$ cat src/rtl/ascon_bdi_packer.sv
// Byte-to-word packer feeding the Ascon core BDI port.
// Collects up to NB bytes per word, then holds the word until the core takes it.
module ascon_bdi_packer #(
   parameter int CCW = 32
) (
   input  logic              clk,
   input  logic              rst,
   input  logic [7:0]        in_data,
   input  logic              in_valid,
   output logic              in_ready,
   input  logic [3:0]        in_type,
   input  logic              in_last,
   input  logic              in_eoi,
   output logic [CCW-1:0]    bdi,
   output logic [CCW/8-1:0]  bdi_valid,
   input  logic              bdi_ready,
   output logic [3:0]        bdi_type,
   output logic              bdi_eot,
   output logic              bdi_eoi,
   output logic              err
);

   localparam int NB = CCW / 8;
   localparam int IW = (NB > 4) ? 3 : 2;
   localparam logic [IW-1:0] IDX_MAX = IW'(NB - 1);

   typedef enum logic {
      FILL = 1'b0,
      HOLD = 1'b1
   } state_t;

   state_t          state_q, state_d;
   logic [IW-1:0]   idx_q, idx_d;
   logic [CCW-1:0]  data_q, data_d;
   logic [NB-1:0]   mask_q, mask_d;
   logic [3:0]      type_q, type_d;
   logic            eot_q, eot_d;
   logic            eoi_q, eoi_d;
   logic            err_q, err_d;

   always_ff @(posedge clk) begin
      if (rst) begin
         state_q <= FILL;
         idx_q   <= '0;
         data_q  <= '0;
         mask_q  <= '0;
         type_q  <= '0;
         eot_q   <= 1'b0;
         eoi_q   <= 1'b0;
         err_q   <= 1'b0;
      end else begin
         state_q <= state_d;
         idx_q   <= idx_d;
         data_q  <= data_d;
         mask_q  <= mask_d;
         type_q  <= type_d;
         eot_q   <= eot_d;
         eoi_q   <= eoi_d;
         err_q   <= err_d;
      end
   end

   always_comb begin
      state_d = state_q;
      idx_d   = idx_q;
      data_d  = data_q;
      mask_d  = mask_q;
      type_d  = type_q;
      eot_d   = eot_q;
      eoi_d   = eoi_q;
      err_d   = err_q;
      unique case (state_q)
         FILL: begin
            if (in_valid) begin
               data_d[{idx_q, 3'b000} +: 8] = in_data;
               mask_d[idx_q] = 1'b1;
               // Type mismatch mid-word is flagged, but the word keeps its first type
               if (idx_q == '0)
                  type_d = in_type;
               else if (in_type != type_q)
                  err_d = 1'b1;
               if (idx_q == IDX_MAX || in_last) begin
                  state_d = HOLD;
                  eot_d   = in_last;
                  eoi_d   = in_last & in_eoi;
               end else begin
                  idx_d = idx_q + 1'b1;
               end
            end
         end
         HOLD: begin
            if (bdi_ready) begin
               state_d = FILL;
               idx_d   = '0;
               data_d  = '0;
               mask_d  = '0;
               eot_d   = 1'b0;
               eoi_d   = 1'b0;
            end
         end
         default: state_d = FILL;
      endcase
   end

   assign in_ready  = (state_q == FILL);
   assign bdi_valid = (state_q == HOLD) ? mask_q : '0;
   assign bdi       = data_q;
   assign bdi_type  = type_q;
   assign bdi_eot   = eot_q;
   assign bdi_eoi   = eoi_q;
   assign err       = err_q;

endmodule

$ cat config.mk
export PLATFORM = ihp-sg13g2
export DESIGN_NAME = ascon_bdi_packer
export DESIGN_NICKNAME = d
export VERILOG_FILES = /design/src/rtl/ascon_bdi_packer.sv
export SDC_FILE = /design/constraint.sdc
export NUM_CORES = 1
export LEC_CHECK = 0
export BUFFER_PORTS_ARGS = -buffer_cell sg13g2_buf_2
export CORE_MARGIN = 20
export CORE_UTILIZATION = 48
export CTS_CLUSTER_SIZE = 7
export DETAILED_ROUTE_END_ITERATION = 10
export PLACE_DENSITY_LB_ADDON = 0.1
export SLEW_MARGIN = 15
export SYNTH_ARGS = -nofsm -noshare
export SYNTH_HDL_FRONTEND = slang
export SYNTH_SLANG_ARGS = --single-unit
$ cat constraint.sdc
create_clock -name clk -period 2.05 [get_ports clk]
set_input_delay 0.1025 -clock clk [delete_from_list [all_inputs] [get_ports clk]]
set_output_delay 0.1025 -clock clk [all_outputs]
set_load 0.02 [all_outputs]
$ cat ihp-sg13g2_excerpts/config.mk
# Some lines of ihp-sg13g2/config.mk
# A value set with ?= is a default, which the design's own settings replace.
export DONT_USE_CELLS += \
sg13g2_lgcp_1 \
sg13g2_sighold \
sg13g2_slgcp_1 \
sg13g2_dfrbp_2
export MIN_ROUTING_LAYER    ?= Metal2
export MAX_ROUTING_LAYER    ?= Metal5
$ cat ihp-sg13g2_excerpts/tech.lef
# Some lines of ihp-sg13g2/lef/sg13g2_tech.lef
LAYER Metal2
  TYPE ROUTING ;
  DIRECTION VERTICAL ;
  PITCH 0.48 ;
  WIDTH 0.20 ;
END Metal2
LAYER Metal3
  TYPE ROUTING ;
  DIRECTION HORIZONTAL ;
  PITCH 0.42 ;
  WIDTH 0.20 ;
END Metal3
LAYER Metal4
  TYPE ROUTING ;
  DIRECTION VERTICAL ;
  PITCH 0.48 ;
  WIDTH 0.20 ;
END Metal4
LAYER Metal5
  TYPE ROUTING ;
  DIRECTION HORIZONTAL ;
  PITCH 0.42 ;
  WIDTH 0.20 ;
END Metal5
# Some lines of ihp-sg13g2/lef/sg13g2_stdcell.lef
SITE CoreSite
  CLASS CORE ;
  SIZE 0.48 BY 3.78 ;
END CoreSite
$ cat ihp-sg13g2_excerpts/setRC.tcl
# Some lines of ihp-sg13g2/setRC.tcl
# kohm/um and pF/um, for estimates until the routed wires are extracted.
set_layer_rc -layer Metal2 -resistance 2.53519E-03 -capacitance 1.69121E-04
set_layer_rc -layer Metal3 -resistance 1.54329E-03 -capacitance 1.82832E-04
set_layer_rc -layer Metal4 -resistance 6.31424E-04 -capacitance 1.66454E-04
set_layer_rc -layer Metal5 -resistance 6.84051E-04 -capacitance 8.57431E-05
set_wire_rc -signal -resistance 2.07259E-03 -capacitance 1.73072E-04
set_wire_rc -clock -resistance 2.48603E-03 -capacitance 1.44812E-04
$ cat ihp-sg13g2_excerpts/cells.lib
/* An excerpt, not the whole library; the values are those that the flow read. Cells: for some kinds
   of gate, the type with the most total area after synthesis of the first run. Some cells of the
   worst setup path after layout of the first run are included. Some of that path's arcs have their
   delay table, in full. Where several tables fit an arc's edges, the slowest sets its delay; tables
   that set no delay on this path are left out. Other cells, attributes and tables are omitted. */
/* ihp-sg13g2/lib/sg13g2_stdcell_typ_1p20V_25C.lib */
library (sg13g2_stdcell_typ_1p20V_25C) {
  delay_model : table_lookup;
  capacitive_load_unit (1,pf);
  leakage_power_unit : "1pW";
  time_unit : "1ns";
  voltage_unit : "1V";
  nom_temperature : 25;
  nom_voltage : 1.2;
  operating_conditions (sg13g2_stdcell_typ_1p20V_25C) {
    process : 1;
    temperature : 25;
    voltage : 1.2;
  }
  lu_table_template (TIMING_DELAY_7x7ds1) {
    variable_1 : input_net_transition;
    variable_2 : total_output_net_capacitance;
  }
  cell (sg13g2_a21oi_1) {
    area : 9.072;
    cell_leakage_power : 114.477;
    pin (Y) {
      direction : "output";
      function : "!((A1*A2)+B1)";
      max_capacitance : 0.3;
      timing () {
        related_pin : "B1";
        timing_sense : negative_unate;
        timing_type : combinational;
        when : "(A1 * !A2)";
        cell_rise (TIMING_DELAY_7x7ds1) {
          index_1 ("0.0186, 0.0966, 0.174, 0.3294, 0.6408, 1.263, 2.5074");
          index_2 ("0.001, 0.0234, 0.039, 0.0648, 0.108, 0.18, 0.3");
          values ( \
            "0.0442518, 0.177882, 0.26846, 0.41776, 0.667508, 1.08338, 1.7764", \
            "0.0714742, 0.213119, 0.303945, 0.453705, 0.703854, 1.11994, 1.81422", \
            "0.0880628, 0.246723, 0.338496, 0.488213, 0.738568, 1.15557, 1.84807", \
            "0.110441, 0.306734, 0.407092, 0.56081, 0.811394, 1.22783, 1.92065", \
            "0.141166, 0.397947, 0.520893, 0.695059, 0.958079, 1.3774, 2.0701", \
            "0.181362, 0.523613, 0.681658, 0.900786, 1.2082, 1.66193, 2.36418", \
            "0.233712, 0.687653, 0.901985, 1.1898, 1.58521, 2.13159, 2.91669" \
          );
        }
      }
    }
    pin (A1) {
      direction : "input";
      capacitance : 0.00301392;
    }
    pin (A2) {
      direction : "input";
      capacitance : 0.00304949;
    }
    pin (B1) {
      direction : "input";
      capacitance : 0.00287829;
    }
  }
  cell (sg13g2_buf_8) {
    area : 23.5872;
    cell_leakage_power : 692.69;
    pin (X) {
      direction : "output";
      function : "A";
      max_capacitance : 2.4;
    }
    pin (A) {
      direction : "input";
      capacitance : 0.00856578;
    }
  }
  cell (sg13g2_dfrbpq_1) {
    area : 48.9888;
    cell_leakage_power : 510.516;
    pin (Q) {
      direction : "output";
      function : "IQ";
      max_capacitance : 0.3;
      timing () {
        related_pin : "CLK";
        timing_sense : non_unate;
        timing_type : rising_edge;
        cell_fall (TIMING_DELAY_7x7ds1) {
          index_1 ("0.0186, 0.0966, 0.174, 0.3294, 0.6408, 1.263, 2.5074");
          index_2 ("0.001, 0.0234, 0.039, 0.0648, 0.108, 0.18, 0.3");
          values ( \
            "0.154285, 0.209118, 0.243731, 0.300859, 0.396453, 0.555453, 0.820278", \
            "0.191894, 0.246853, 0.281603, 0.338701, 0.434144, 0.593605, 0.857955", \
            "0.217177, 0.272107, 0.306819, 0.363899, 0.459339, 0.618299, 0.883161", \
            "0.253708, 0.308658, 0.343414, 0.400468, 0.495945, 0.654813, 0.919667", \
            "0.304544, 0.359502, 0.394272, 0.451322, 0.546755, 0.705678, 0.97054", \
            "0.373717, 0.428682, 0.463415, 0.520528, 0.615938, 0.774976, 1.03977", \
            "0.460282, 0.51517, 0.549932, 0.607023, 0.702482, 0.861511, 1.12629" \
          );
        }
      }
    }
    pin (CLK) {
      direction : "input";
      capacitance : 0.00276968;
    }
    pin (D) {
      direction : "input";
      capacitance : 0.00141962;
    }
    pin (RESET_B) {
      direction : "input";
      capacitance : 0.00508666;
    }
    ff (IQ,IQN) {
      clear : "RESET_B'";
      clocked_on : "CLK";
      next_state : "D";
    }
  }
  cell (sg13g2_nand2_1) {
    area : 7.2576;
    pin (Y) {
      direction : "output";
      function : "!(A*B)";
      max_capacitance : 0.3;
      timing () {
        related_pin : "A";
        timing_sense : negative_unate;
        timing_type : combinational;
        cell_rise (TIMING_DELAY_7x7ds1) {
          index_1 ("0.0186, 0.0966, 0.174, 0.3294, 0.6408, 1.263, 2.5074");
          index_2 ("0.001, 0.0234, 0.039, 0.0648, 0.108, 0.18, 0.3");
          values ( \
            "0.022718, 0.0868603, 0.130096, 0.20142, 0.320847, 0.520133, 0.85146", \
            "0.0437056, 0.129513, 0.174291, 0.246105, 0.365471, 0.565524, 0.89649", \
            "0.0541793, 0.163308, 0.213434, 0.287968, 0.407899, 0.606988, 0.938816", \
            "0.0673349, 0.215685, 0.278617, 0.36541, 0.493274, 0.695091, 1.0268", \
            "0.0822709, 0.29173, 0.37664, 0.49014, 0.644312, 0.865312, 1.20561", \
            "0.0964593, 0.388683, 0.511224, 0.665425, 0.871485, 1.1448, 1.53076", \
            "0.10454, 0.507495, 0.681373, 0.905076, 1.19194, 1.56387, 2.05647" \
          );
        }
      }
    }
    pin (A) {
      direction : "input";
      capacitance : 0.00288593;
    }
    pin (B) {
      direction : "input";
      capacitance : 0.00297812;
    }
  }
  cell (sg13g2_nand3_1) {
    area : 9.072;
    cell_leakage_power : 87.1848;
    pin (Y) {
      direction : "output";
      function : "!(A*B*C)";
      max_capacitance : 0.3;
    }
    pin (A) {
      direction : "input";
      capacitance : 0.00287977;
    }
    pin (B) {
      direction : "input";
      capacitance : 0.00300949;
    }
    pin (C) {
      direction : "input";
      capacitance : 0.00297917;
    }
  }
  cell (sg13g2_nor2_1) {
    area : 7.2576;
    cell_leakage_power : 82.9235;
    pin (Y) {
      direction : "output";
      function : "!(A+B)";
      max_capacitance : 0.3;
    }
    pin (A) {
      direction : "input";
      capacitance : 0.00304068;
    }
    pin (B) {
      direction : "input";
      capacitance : 0.00291906;
    }
  }
}
[Yosys cells after proc, flatten, opt, wreduce, memory -nomap -nowiden]
Cells that the tools add are included.
Word-level totals
  output and inout bits: 44
  input bits: 18
  flip-flop bits (word level): 46
  logic and storage cells: 57
Operators by class
  muxes and demuxes: 25
  equality and inequality tests: 6
  order comparisons: 2
  shift operators: 2
  add/sub/neg operators: 2
  reductions and logical operators: 8
  bitwise logic cells: 4
Operator list (count)
  32-bit 2-to-1 mux: 2
  32-bit one-hot mux with 2 select lines: 1
  32-bit bitwise mux: 1
  8-bit by 7-bit variable shift with 32-bit output, first input constant: 1
  8-bit by 7-bit variable part select with 32-bit output: 1
  4-bit 2-to-1 mux: 3
  1-bit 2-to-1 mux: 9
  3-bit AND reduction: 3
  4-bit one-hot mux with 2 select lines: 1
  5-bit negator with 7-bit output: 1
  2-bit 2-to-1 mux: 3
  2-bit inequality test, second input constant: 3
  1-bit one-hot mux with 2 select lines: 3
  4-bit inequality test: 1
  4-bit bitwise OR: 1
  2-bit one-hot mux with 2 select lines: 1
  4-bit AND reduction: 1
  2-bit by 3-bit < comparator with 1-bit output, second input constant: 1
  2-bit by 1-bit adder with 2-bit output, second input constant: 1
  1-bit demux with 2-bit select: 1
  2-bit equality test, second input constant: 1
  2-bit by 1-bit >= comparator with 1-bit output, second input constant: 1
  2-bit zero test: 1
  2-bit by 1-bit inequality test with 1-bit output, second input constant: 1
  other kinds (5): 6

[Depth between registers and ports, before layout]
Gate-level depths: netlist of the first run.
  depth in word-level cells: 7
  gate-level depth with buffers: 5
  mapped depth without buffers: 4

[Least setup slack after synthesis of the first run]
OpenSTA, ideal clock, no wires.
  kind: register -> register
  start: reg state_q
  end: reg idx_q[0]
  required time: 1924 ps
  arrival time: 736 ps
  setup slack: 1188 ps
  cell stages (with the launch flop): 6
  buffers on the path: 1
  cell sequence: dfrbpq_1 -> buf_16 -> nand2b_2 -> or3_2 -> nand3_1 -> a21oi_1
On the way
  cells in the longest elaborated chain, start to end: 3
  elaborated cells between the ends (all ways): 6
  classes of those cells: eq/ne (3); mux (1); bitwise (1); reduce/logical (1)
RTL lines
  from (decl): line 32  | state_t state_q, state_d;
  from (signal assigned): line 52  | state_q <= state_d;
  1-bit NOT (no source line)
  2-bit inequality test (no source line)
  3-bit AND reduction (no source line)
  to (signal assigned): line 53  | idx_q <= idx_d;
  to (decl): line 33  | logic [IW-1:0] idx_q, idx_d;
Several ways; a longest one is shown, not always the timed one.
A chain may end at the register's enable or synchronous reset.

[Worst setup path in the final report of the first run]
  start: reg state_q
  end: reg mask_q[0]
On the way
  cells in the longest elaborated chain, start to end: 3
  elaborated cells between the ends (all ways): 5
  classes of those cells: eq/ne (2); mux (1); bitwise (1); reduce/logical (1)
RTL lines
  1-bit NOT (no source line)
  2-bit inequality test (no source line)
  2-bit AND reduction (no source line)
  to (signal assigned): line 55  | mask_q <= mask_d;
  to (decl): line 35  | logic [NB-1:0] mask_q, mask_d;
Several ways; a longest one is shown, not always the timed one.

[Use of the excerpt's cells after synthesis of the first run]
Cells by type
  dfrbpq_1: count 46, total area 2253.5 um2
  a21oi_1: count 30, total area 272.2 um2
  nand3_1: count 22, total area 199.6 um2
  nor2_1: count 27, total area 196.0 um2
  nand2_1: count 22, total area 159.7 um2
  buf_8: count 3, total area 70.8 um2
  other types (20): count 66, total area 725.0 um2
  all cells: count 216, total area 3876.6 um2

[Worst setup path after layout of the first run, arc by arc]
With extracted wires. A load is pins plus wire; the timer also models wire resistance, so a delay can differ from the table's value at that load.
Start of the path
  kind: register -> register
  clock arrival at the launching flip-flop: 0.2317 ns
Arcs
  dfrbpq_1: arc CLK -> Q, edges rise -> fall, wire delay to the input 0.0000 ns, input slew 0.0439 ns, output load 0.0206 pF, cell delay 0.2143 ns
  nand2_1: arc A -> Y, edges fall -> rise, wire delay to the input 0.0002 ns, input slew 0.0708 ns, output load 0.0411 pF, cell delay 0.1651 ns
  buf_1: arc A -> X, edges rise -> rise, wire delay to the input 0.0008 ns, input slew 0.1753 ns, output load 0.0384 pF, cell delay 0.2126 ns
  buf_1: arc A -> X, edges rise -> rise, wire delay to the input 0.0010 ns, input slew 0.1624 ns, output load 0.0354 pF, cell delay 0.2008 ns
  nand2b_1: arc B -> Y, edges rise -> fall, wire delay to the input 0.0004 ns, input slew 0.1501 ns, output load 0.0181 pF, cell delay 0.1614 ns
  a21oi_1: arc B1 -> Y, edges fall -> rise, wire delay to the input 0.0000 ns, input slew 0.1289 ns, output load 0.0026 pF, cell delay 0.0891 ns
End of the path
  arrival time: 1.2773 ns
  required time: 2.1556 ns
  setup slack: 0.8783 ns

==> results of run 1 <==
[cells in the mapped netlist (all sizes together), types with 2 or more instances]
master  instances
nor2b           9
nand2b          5
xnor2           4
dfrbpq         46
buf            13
nand3          22
nand2          23
inv             6
a21oi          33
nand4           2
a22oi          20
nor2           28
[power by group]
group          total (mW)  internal, mW  switching, mW
Combinational       0.148        0.0517         0.0962
Sequential           1.26          1.25         0.0108
Clock               0.362         0.164          0.197
Total                1.77          1.46          0.304
[metrics by stage]
step,hold slack [ps],area [um^2],std cells
final,44.93,4805,334
after global routing,25.18,4805,334
after CTS,38.73,4805,334
after detailed placement,244.1,4647,322
after global placement,239.1,4647,322
after floorplan,208.3,4204,261
[state kept, by name (all words and copies together), names as in the netlist]
name,cells
state_q,1
bdi,32
err,1
bdi_type,4
mask_q,4
idx_q,2
bdi_eot,1
bdi_eoi,1
[cell type report]
cell class	count	area [um^2]
Multi-Input combinational cell	150	1379
Clock inverter	2	10.89
Fill cell	428	2957
Clock buffer	9	130.6
Sequential cell	46	2253
Inverter	6	32.66
Timing Repair Buffer	75	664.1
Tie cell	46	333.8
[metal layers]
metal   track usage, %  wire length (um)  vias up
Metal5               0                 0        -
Metal2           17.55              4191      815
Metal3           10.13              3517       27
Metal1               -                 -      970
Metal4               0               216        0
[cells in the final DEF, fill, tap and decap left out, drive strengths merged]
cell type / n
tiehi: 46
a21oi: 33
nand2b: 5
nor2: 28
dfrbpq: 46
nand3: 22
a22oi: 20
and3: 1
nand4: 2
and2: 1
or2: 1
dlygate4sd3: 1
nand2: 23
inv: 8
xnor2: 4
or3: 1
buf: 83
nor2b: 9
[final timing paths]
| kind | from | cells after the start | to |
|---|---|---|---|
| worst max-delay path | state_q | 5 | mask_q[0] |
| worst min-delay path | in_data[3] | 3 | bdi[27] |
| worst min register to register | err | 2 | err |
| worst max register to register | state_q | 5 | mask_q[0] |
[worst register-to-register path, delay by kind of cell (launching register included)]
| kind | cells | stage delay [ps] |
|---|---|---|
| buffers and inverters | 2 | 410 |
| and+or+nand+nor | 2 | 330 |
| DFF | 1 | 210 |
| AOI/OAI and AO/OA | 1 | 90 |
[kinds of logic after synthesis]
logic type / after synthesis / share of synthesized area, %
buffers and inverters: 19 / 6.131
and+or+nand+nor: 93 / 20.31
AOI/OAI and AO/OA: 53 / 13.74
xor gates and xnor gates: 4 / 1.498
DFF: 46 / 58.13
other: 1 / 0.1872
==> run metrics, run 1 <==
port bufs 61; fin crit period ~1200 ps; DR vias ~1800; post-layout util about three fifths; post-CTS resize count 0; Syn. warnings 1; part of the Yosys area used for sequential elements 58.13%; diodes inserted 0; DRC violations left 0; worst-skew pair later-pin latency ~240 ps; IO Count 62; CP endpoint kind flip-flop; PnR Total Power between 1.5 and 2 mW; Final TNS setup 0 ps; Post-Place Setup Slack a little under 900 ps; Avg Cell Area, Syn 17.95 um^2; RSZ-0062 raised after global routing no; CP arrival 1280 ps; Worst EP required 2160 ps; crit share post-route 57.16%; largest net degree at the start of global routing 9; Reg clk slew, reported paths 50 ps; Worst-Margin Slew 329.4 ps; HPWL after detailed placement roughly 6300 um; Lkg Pwr 202.8 nW; post-layout worst setup margin 878.3 ps; first-pass GRT wire length 12290 um; top_reg_cell synth dfrbpq_1; slowest stage cell, crit path dfrbpq_1; Crit Path Category reg -> reg; R2R Setup Slk 880 ps; CTS Hold Buffers Added 1; Overflow after GRT 0; maxcap violations 0; final max-slew violation count 0; Root Buffer buf_4; Initial DRC Count 61; final hold vios 0; Max VDD drop 3.987 mV; Yosys top cell area share 58.13%; fmax around 850 MHz; drt first pass iters 4; max-fanout violation count 0; # setup viols final 0; dominant cells by area after synthesis dfrbpq_1 58%, a21oi_1 7.0%, a22oi_1 5.6%, nand3_1 5.1%, nor2_1 5.1%; initial core utilization approximately 50%; Sinks on Clock Net 46; Worst Skew 3.455 ps; fraction of layout cells with a size suffix above 1 23.95%; worst-path maximum fanout 8; slowest stage delay, CP 210 ps; CP top delay family buffers and inverters; CP Buf/Inv Count 2; tap cells 0; wire per inst 23.73 um; GP Congestion 0.5145; Avg Vias per Cell 5.425; Core Rows 23; area delta synth->final 23.91%; CP Launch Type flip-flop; Mapped Area 3877 um^2; number of global-route vias before repair 1824; synth unique cells 26; CP most frequent cell buf_1; GRT Util Overall ~6.7%; Layout Nets 352; status complete, no violations; die width 129.9 um; CP Cell Sequence nand2_1, buf_1, buf_1, nand2b_1, a21oi_1; largest area contributor in the netlist dfrbpq_1; ANT nets after route 0; area of the die 16870 um^2; antenna violations before repair 0; cell count after synthesis ~220; worst min path class in -> reg; Die Y 129.9 um; slew margin rel. 86.86%; #FFs+latches synth 46; final WL 7925 um; Core Region 7762 um^2; pwr dens 368.1 nW/um^2; CTS tree built; CTS Buf Count 9; H-tree levels 3; maximum buffer depth of the clock tree 2; Setup Fix Bufs, Post-CTS 0
Note: power is estimated with default switching activity, not from simulation.
==> inputs of run 2 (changes only) <==
==> constraint.sdc (replaced) <==
create_clock -name clk -period 1.06 [get_ports clk]
set_input_delay 0.053 -clock clk [delete_from_list [all_inputs] [get_ports clk]]
set_output_delay 0.053 -clock clk [all_outputs]
set_load 0.02 [all_outputs]
==> run metrics, run 2 (synthesis results as in run 1) <==
antenna violations before repair 0 (unchanged); Reg clk slew, reported paths 50 ps (about the same); die width 129.9 um (unchanged); CP Launch Type flip-flop; GRT Util Overall 6.671% (about the same); area of the die 16870 um^2 (unchanged); Final TNS setup 0 ps (unchanged); hold wc startpoint in_type[0]; fraction of layout cells with a size suffix above 1 24.00% (+0.048 points); worst min path class in -> reg; Crit Path Category reg -> reg; Die Y 129.9 um (unchanged); fin crit period 974.8 ps (-196.9 ps); status complete, no violations; Post-Place Setup Slack 51.90 ps (-837.6 ps); wl on Metal2 4591 um (+9.5%); worst r2r path cells 6 (+1); slew margin rel. 88.20% (+1.3 points); Min-Delay Endpoint bdi_type[0]; CP Buf/Inv Count 2 (unchanged); slowest stage cell, crit path dfrbpq_1; CTS tree built; ANT nets after route 0 (unchanged); initial core utilization 49.95% (unchanged); port bufs 61 (unchanged); R2R Setup Slk 90 ps (-790 ps); Core Rows 23 (unchanged); GP Congestion 0.5127 (-0.35%); commonest non-fill, non-tap cell in the layout buf_2; H-tree levels 3 (unchanged); most frequent cells in the layout 63 x buf_2, 46 x dfrbpq_1, 46 x tiehi; CP arrival 1080 ps (-200 ps); Layout Nets 368 (+4.5%); Root Buffer buf_4; wire per inst 23.15 um (-2.4%); Sinks on Clock Net 46 (unchanged); Worst EP required 1160 ps (-1000 ps); IO Count 62 (unchanged); first-pass GRT wire length 12610 um (+2.6%); crit share post-route 91.96% (+35 points); maxcap violations 0 (unchanged); # setup viols final 0 (unchanged); HPWL after detailed placement 6437 um (+1.8%); final hold vios 0 (unchanged); DR vias 1815 (+0.17%); WL Metal4 42 um (-81%); Core Region 7762 um^2 (unchanged); DRC violations left 0 (unchanged); fmax 1026 MHz (+20%); post-layout worst setup margin 85.18 ps (-793.1 ps); Worst-Margin Slew 295.9 ps (-33.47 ps); CP endpoint kind flip-flop; RSZ-0062 raised after global routing no; Avg Vias per Cell 5.186 (-4.4%); CTS Buf Count 9 (unchanged); final WL 8102 um (+2.2%); Max VDD drop 5.097 mV (+28%); WHS Path Cells 3 (unchanged); maximum buffer depth of the clock tree 2 (unchanged); max-fanout violation count 0 (unchanged); tap cells 0 (unchanged); reg2reg start state_q; Crit path depth 6 (+1); diodes inserted 0 (unchanged); Largest register FFs 32 (unchanged); Overflow after GRT 0 (unchanged); slowest stage delay, CP 270 ps (+60 ps); area delta synth->final 28.22%; Metal3 WL 3468 um (-1.4%); pwr dens 691.5 nW/um^2 (+88%); Worst Skew 2.495 ps (-0.9600 ps); number of global-route vias before repair 1910 (+4.7%); worst r2r dst bdi[1]; largest net degree at the start of global routing 9 (unchanged); drt first pass iters 4 (unchanged); Initial DRC Count 70 (+15%); worst-skew pair later-pin latency 230 ps (about the same); post-layout util 64.05% (+2.2 points); CP top delay family flip-flops; worst-path maximum fanout 8 (unchanged); Lkg Pwr 195.1 nW (-3.8%); final max-slew violation count 0 (unchanged); CP Cell Sequence nor2b_2, buf_1, nand2_2, buf_4, nand3_1, a21oi_1
## run 2: cell types whose count changed in the layout (fill, tap and decap cells not counted), sizes merged
cell / delta
dlygate4sd3: +4
buf: +12
## run 2: layout make-up
| class | instances | area, um^2 |
|---|---|---|
| clock inverters | 2 | 10.89 |
| inverters | 6 | 32.66 |
| tie cells | 46 | 333.8 |
| flip-flops and latches | 46 | 2253 |
| fillers | 419 | 2791 |
| repair buffers | 91 | 827.4 |
| multi-input cells | 150 | 1383 |
| clock buffers | 9 | 130.6 |
## run 2: what timing repair did
action                     CTS  global route
hold endpoints to repair     5             1
hold buffers                 4             1
setup endpoints to repair    0            32
setup buffers                0             2
resized for setup            0             1
## run 2: worst max path at each step
stage | slack, ps | startpoint | endpoint
2_1_floorplan | 200 | state_q | idx_q[0]
3_3_place_gp | 150 | state_q | bdi[0]
3_5_place_dp | 50 | state_q | bdi[16]
4_1_cts | 40 | state_q | bdi[16]
5_1_grt | 3 | state_q | bdi[1]
6_report | 90 | state_q | bdi[1]
## run 2: power breakdown
part / switching, mW / internal, mW
Sequential: 0.0242 / 2.41
Clock: 0.375 / 0.318
Combinational: 0.189 / 0.118
Total: 0.588 / 2.85
## run 2: stage by stage
stage	std cells	total power [mW]	area (um^2)	hold WS (ps)
after floorplan	261	2.654	4204	158.8
after global placement	332	2.753	4723	220.7
after detailed placement	332	2.757	4723	228.8
after CTS	347	3.449	4930	0.8610
after global routing	350	3.546	4971	3.110
final	350	3.438	4971	10.72
## run 2: routing by layer
layer,global-route usage (%),part of all wire [%]
Metal2,17.69,57
Metal3,10.00,43
Metal5,0,0
Metal4,0,0.52
## run 2: worst min-delay path: cells and delay by family
family	cells	cell delay, ps
AOI/OAI and AO/OA	1	50
buffers and inverters	1	70
and+or+nand+nor	1	30
==> inputs of run 3 (changes only) <==
--- a/config.mk
+++ b/config.mk
@@ -7,10 +7,11 @@
 export LEC_CHECK = 0
 export BUFFER_PORTS_ARGS = -buffer_cell sg13g2_buf_2
 export CORE_MARGIN = 20
-export CORE_UTILIZATION = 48
+export CORE_UTILIZATION = 35
 export CTS_CLUSTER_SIZE = 7
 export DETAILED_ROUTE_END_ITERATION = 10
 export PLACE_DENSITY_LB_ADDON = 0.1
+export SETUP_SLACK_MARGIN = 0.1
 export SLEW_MARGIN = 15
 export SYNTH_ARGS = -nofsm -noshare
 export SYNTH_HDL_FRONTEND = slang
==> run metrics, run 3 (synthesis results as in run 1) <==
Largest register FFs 32 (unchanged); first-pass GRT wire length 13540 um (+7.4%); Crit Path Category reg -> reg; Layout Cells excl Fill 354 (+1.1%); HPWL after detailed placement 6847 um (+6.4%); slew margin rel. 91.42% (+3.2 points); worst-skew pair later-pin latency 230 ps (about the same); diodes inserted 0 (unchanged); worst min path class in -> reg; hold wc startpoint in_data[2]; wire per inst 24.53 um (+6.0%); CP startpoint state_q; Post-Place Setup Slack 91.81 ps (+39.91 ps); CP Launch Type flip-flop; Sinks on Clock Net 46 (unchanged); Root Buffer buf_4; largest net degree at the start of global routing 9 (unchanged); max-fanout violation count 0 (unchanged); GP Congestion 0.5185 (+1.1%); Avg Vias per Cell 5.249 (+1.2%); fin crit period 910.8 ps (-63.97 ps); status complete, no violations; maxcap violations 0 (unchanged); most frequent cells in the layout 68 x buf_2, 46 x tiehi, 43 x dfrbpq_1; port bufs 61 (unchanged); Reg clk slew, reported paths 50 ps (about the same); ANT nets after route 0 (unchanged); area of the die 21100 um^2 (+25%); number of global-route vias before repair 2045 (+7.1%); CP Cell Sequence nand2b_2, buf_1, or3_2, nand3_1, a21oi_1; WHS 19.50 ps (+8.777 ps); tap cells 0 (unchanged); WHS Path Cells 3 (unchanged); Min-Delay Endpoint bdi[26]; area delta synth->final 30.65%; CP endpoint kind flip-flop; # setup viols final 0 (unchanged); Worst-Margin Slew 215.3 ps (-80.68 ps); Worst Skew 4.290 ps (+1.795 ps); commonest non-fill, non-tap cell in the layout buf_2; RSZ-0062 raised after global routing yes; fmax 1098 MHz (+7.0%); die width 145.3 um (+12%); post-layout worst setup margin 149.2 ps (+63.97 ps); CTS tree built; H-tree levels 3 (unchanged); Core Rows 27 (+17%); slowest stage cell, crit path dfrbpq_2; final WL 8685 um (+7.2%); crit share post-route 85.93% (-6.0 points); DR vias 1858 (+2.4%); multi-input combinational cell area 1401 um^2 (+1.3%); reg2reg start state_q; IO Count 62 (unchanged); Layout Nets 372 (+1.1%); storage element area 2259 um^2 (+0.24%); Final TNS setup 0 ps (unchanged); worst r2r dst idx_q[0]; drt first pass iters 4 (unchanged); CTS Buf Count 9 (unchanged); Initial DRC Count 48 (-31%); fraction of layout cells with a size suffix above 1 27.97% (+4.0 points); worst r2r path cells 5 (-1); Lkg Pwr 366.0 nW (+88%); placed cell count 327 (-1.5%); pwr dens 682.8 nW/um^2 (-1.2%); GRT Util Overall 5.829% (-0.84 points); # fillers 679 (+62%); slowest stage delay, CP 210 ps (-60 ps); initial core utilization 36.31% (-14 points); maximum buffer depth of the clock tree 2 (unchanged); final max-slew violation count 0 (unchanged); Die Y 145.3 um (+12%); Worst EP required 1170 ps (about the same); R2R Setup Slk 150 ps (+60 ps); CP arrival 1020 ps (-60 ps); Max VDD drop 6.651 mV (+30%); Core Region 10680 um^2 (+38%); Overflow after GRT 0 (unchanged); DRC violations left 0 (unchanged); antenna violations before repair 0 (unchanged); worst-path maximum fanout 7 (-1); final hold vios 0 (unchanged)
run 3: area by class of cell:
class | count | share of cell area [%]
multi-input combinational | 150 | 27.65
tie | 46 | 6.590
timing repair buffer | 95 | 17.73
clock inverter | 2 | 0.2149
sequential | 46 | 44.59
clock buffer | 9 | 2.579
inverter | 6 | 0.6447
run 3: timing repair:
action / in CTS / in global routing
cloned: 0 / 0
hold endpoints to repair: 6 / 2
hold buffers: 5 / 2
pin swaps: 1 / 8
setup endpoints to repair: 16 / 47
setup buffers: 2 / 7
resized for setup: 2 / 15
run 3: how the worst max path moves through the flow:
| stage | end | slack, ps | cells past startpoint |
|---|---|---|---|
| after floorplan | idx_q[0] | 200 | 5 |
| after global routing | bdi[13] | 90 | 6 |
| after CTS | bdi[1] | 100 | 5 |
| after detailed placement | bdi[2] | 90 | 4 |
| after global placement | bdi[26] | 90 | 4 |
| final | idx_q[0] | 150 | 5 |
run 3: stage by stage:
| stage | util, % | power, mW | instance area, um^2 |
|---|---|---|---|
| after detailed placement | 43.88 | 2.756 | 4687 |
| final | 47.43 | 3.459 | 5066 |
| after CTS | 46.18 | 3.471 | 4932 |
| after floorplan | - | 2.654 | 4204 |
| after global placement | 43.88 | 2.755 | 4687 |
| after global routing | 47.43 | 3.588 | 5066 |
run 3: where the power goes:
part	total (mW)	switching, mW	internal (mW)
Clock	0.699	0.381	0.318
Sequential	2.44	0.0233	2.42
Combinational	0.322	0.193	0.129
Total	3.46	0.597	2.86
run 3: metal layers:
layer	routed length, um	vias up	track usage [%]
Metal5	0	-	0
Metal1	-	1008	-
Metal4	155	0	0
Metal3	3775	24	8.985
Metal2	4754	826	15.06
run 3: critical path, delay by kind of cell, from the launching register on:
kind / cells / cell delay [ps]
AO/OA/AOI/OAI: 1 / 50
buffers and inverters: 1 / 120
flip-flops: 1 / 210
AND/OR/NAND/NOR: 3 / 410
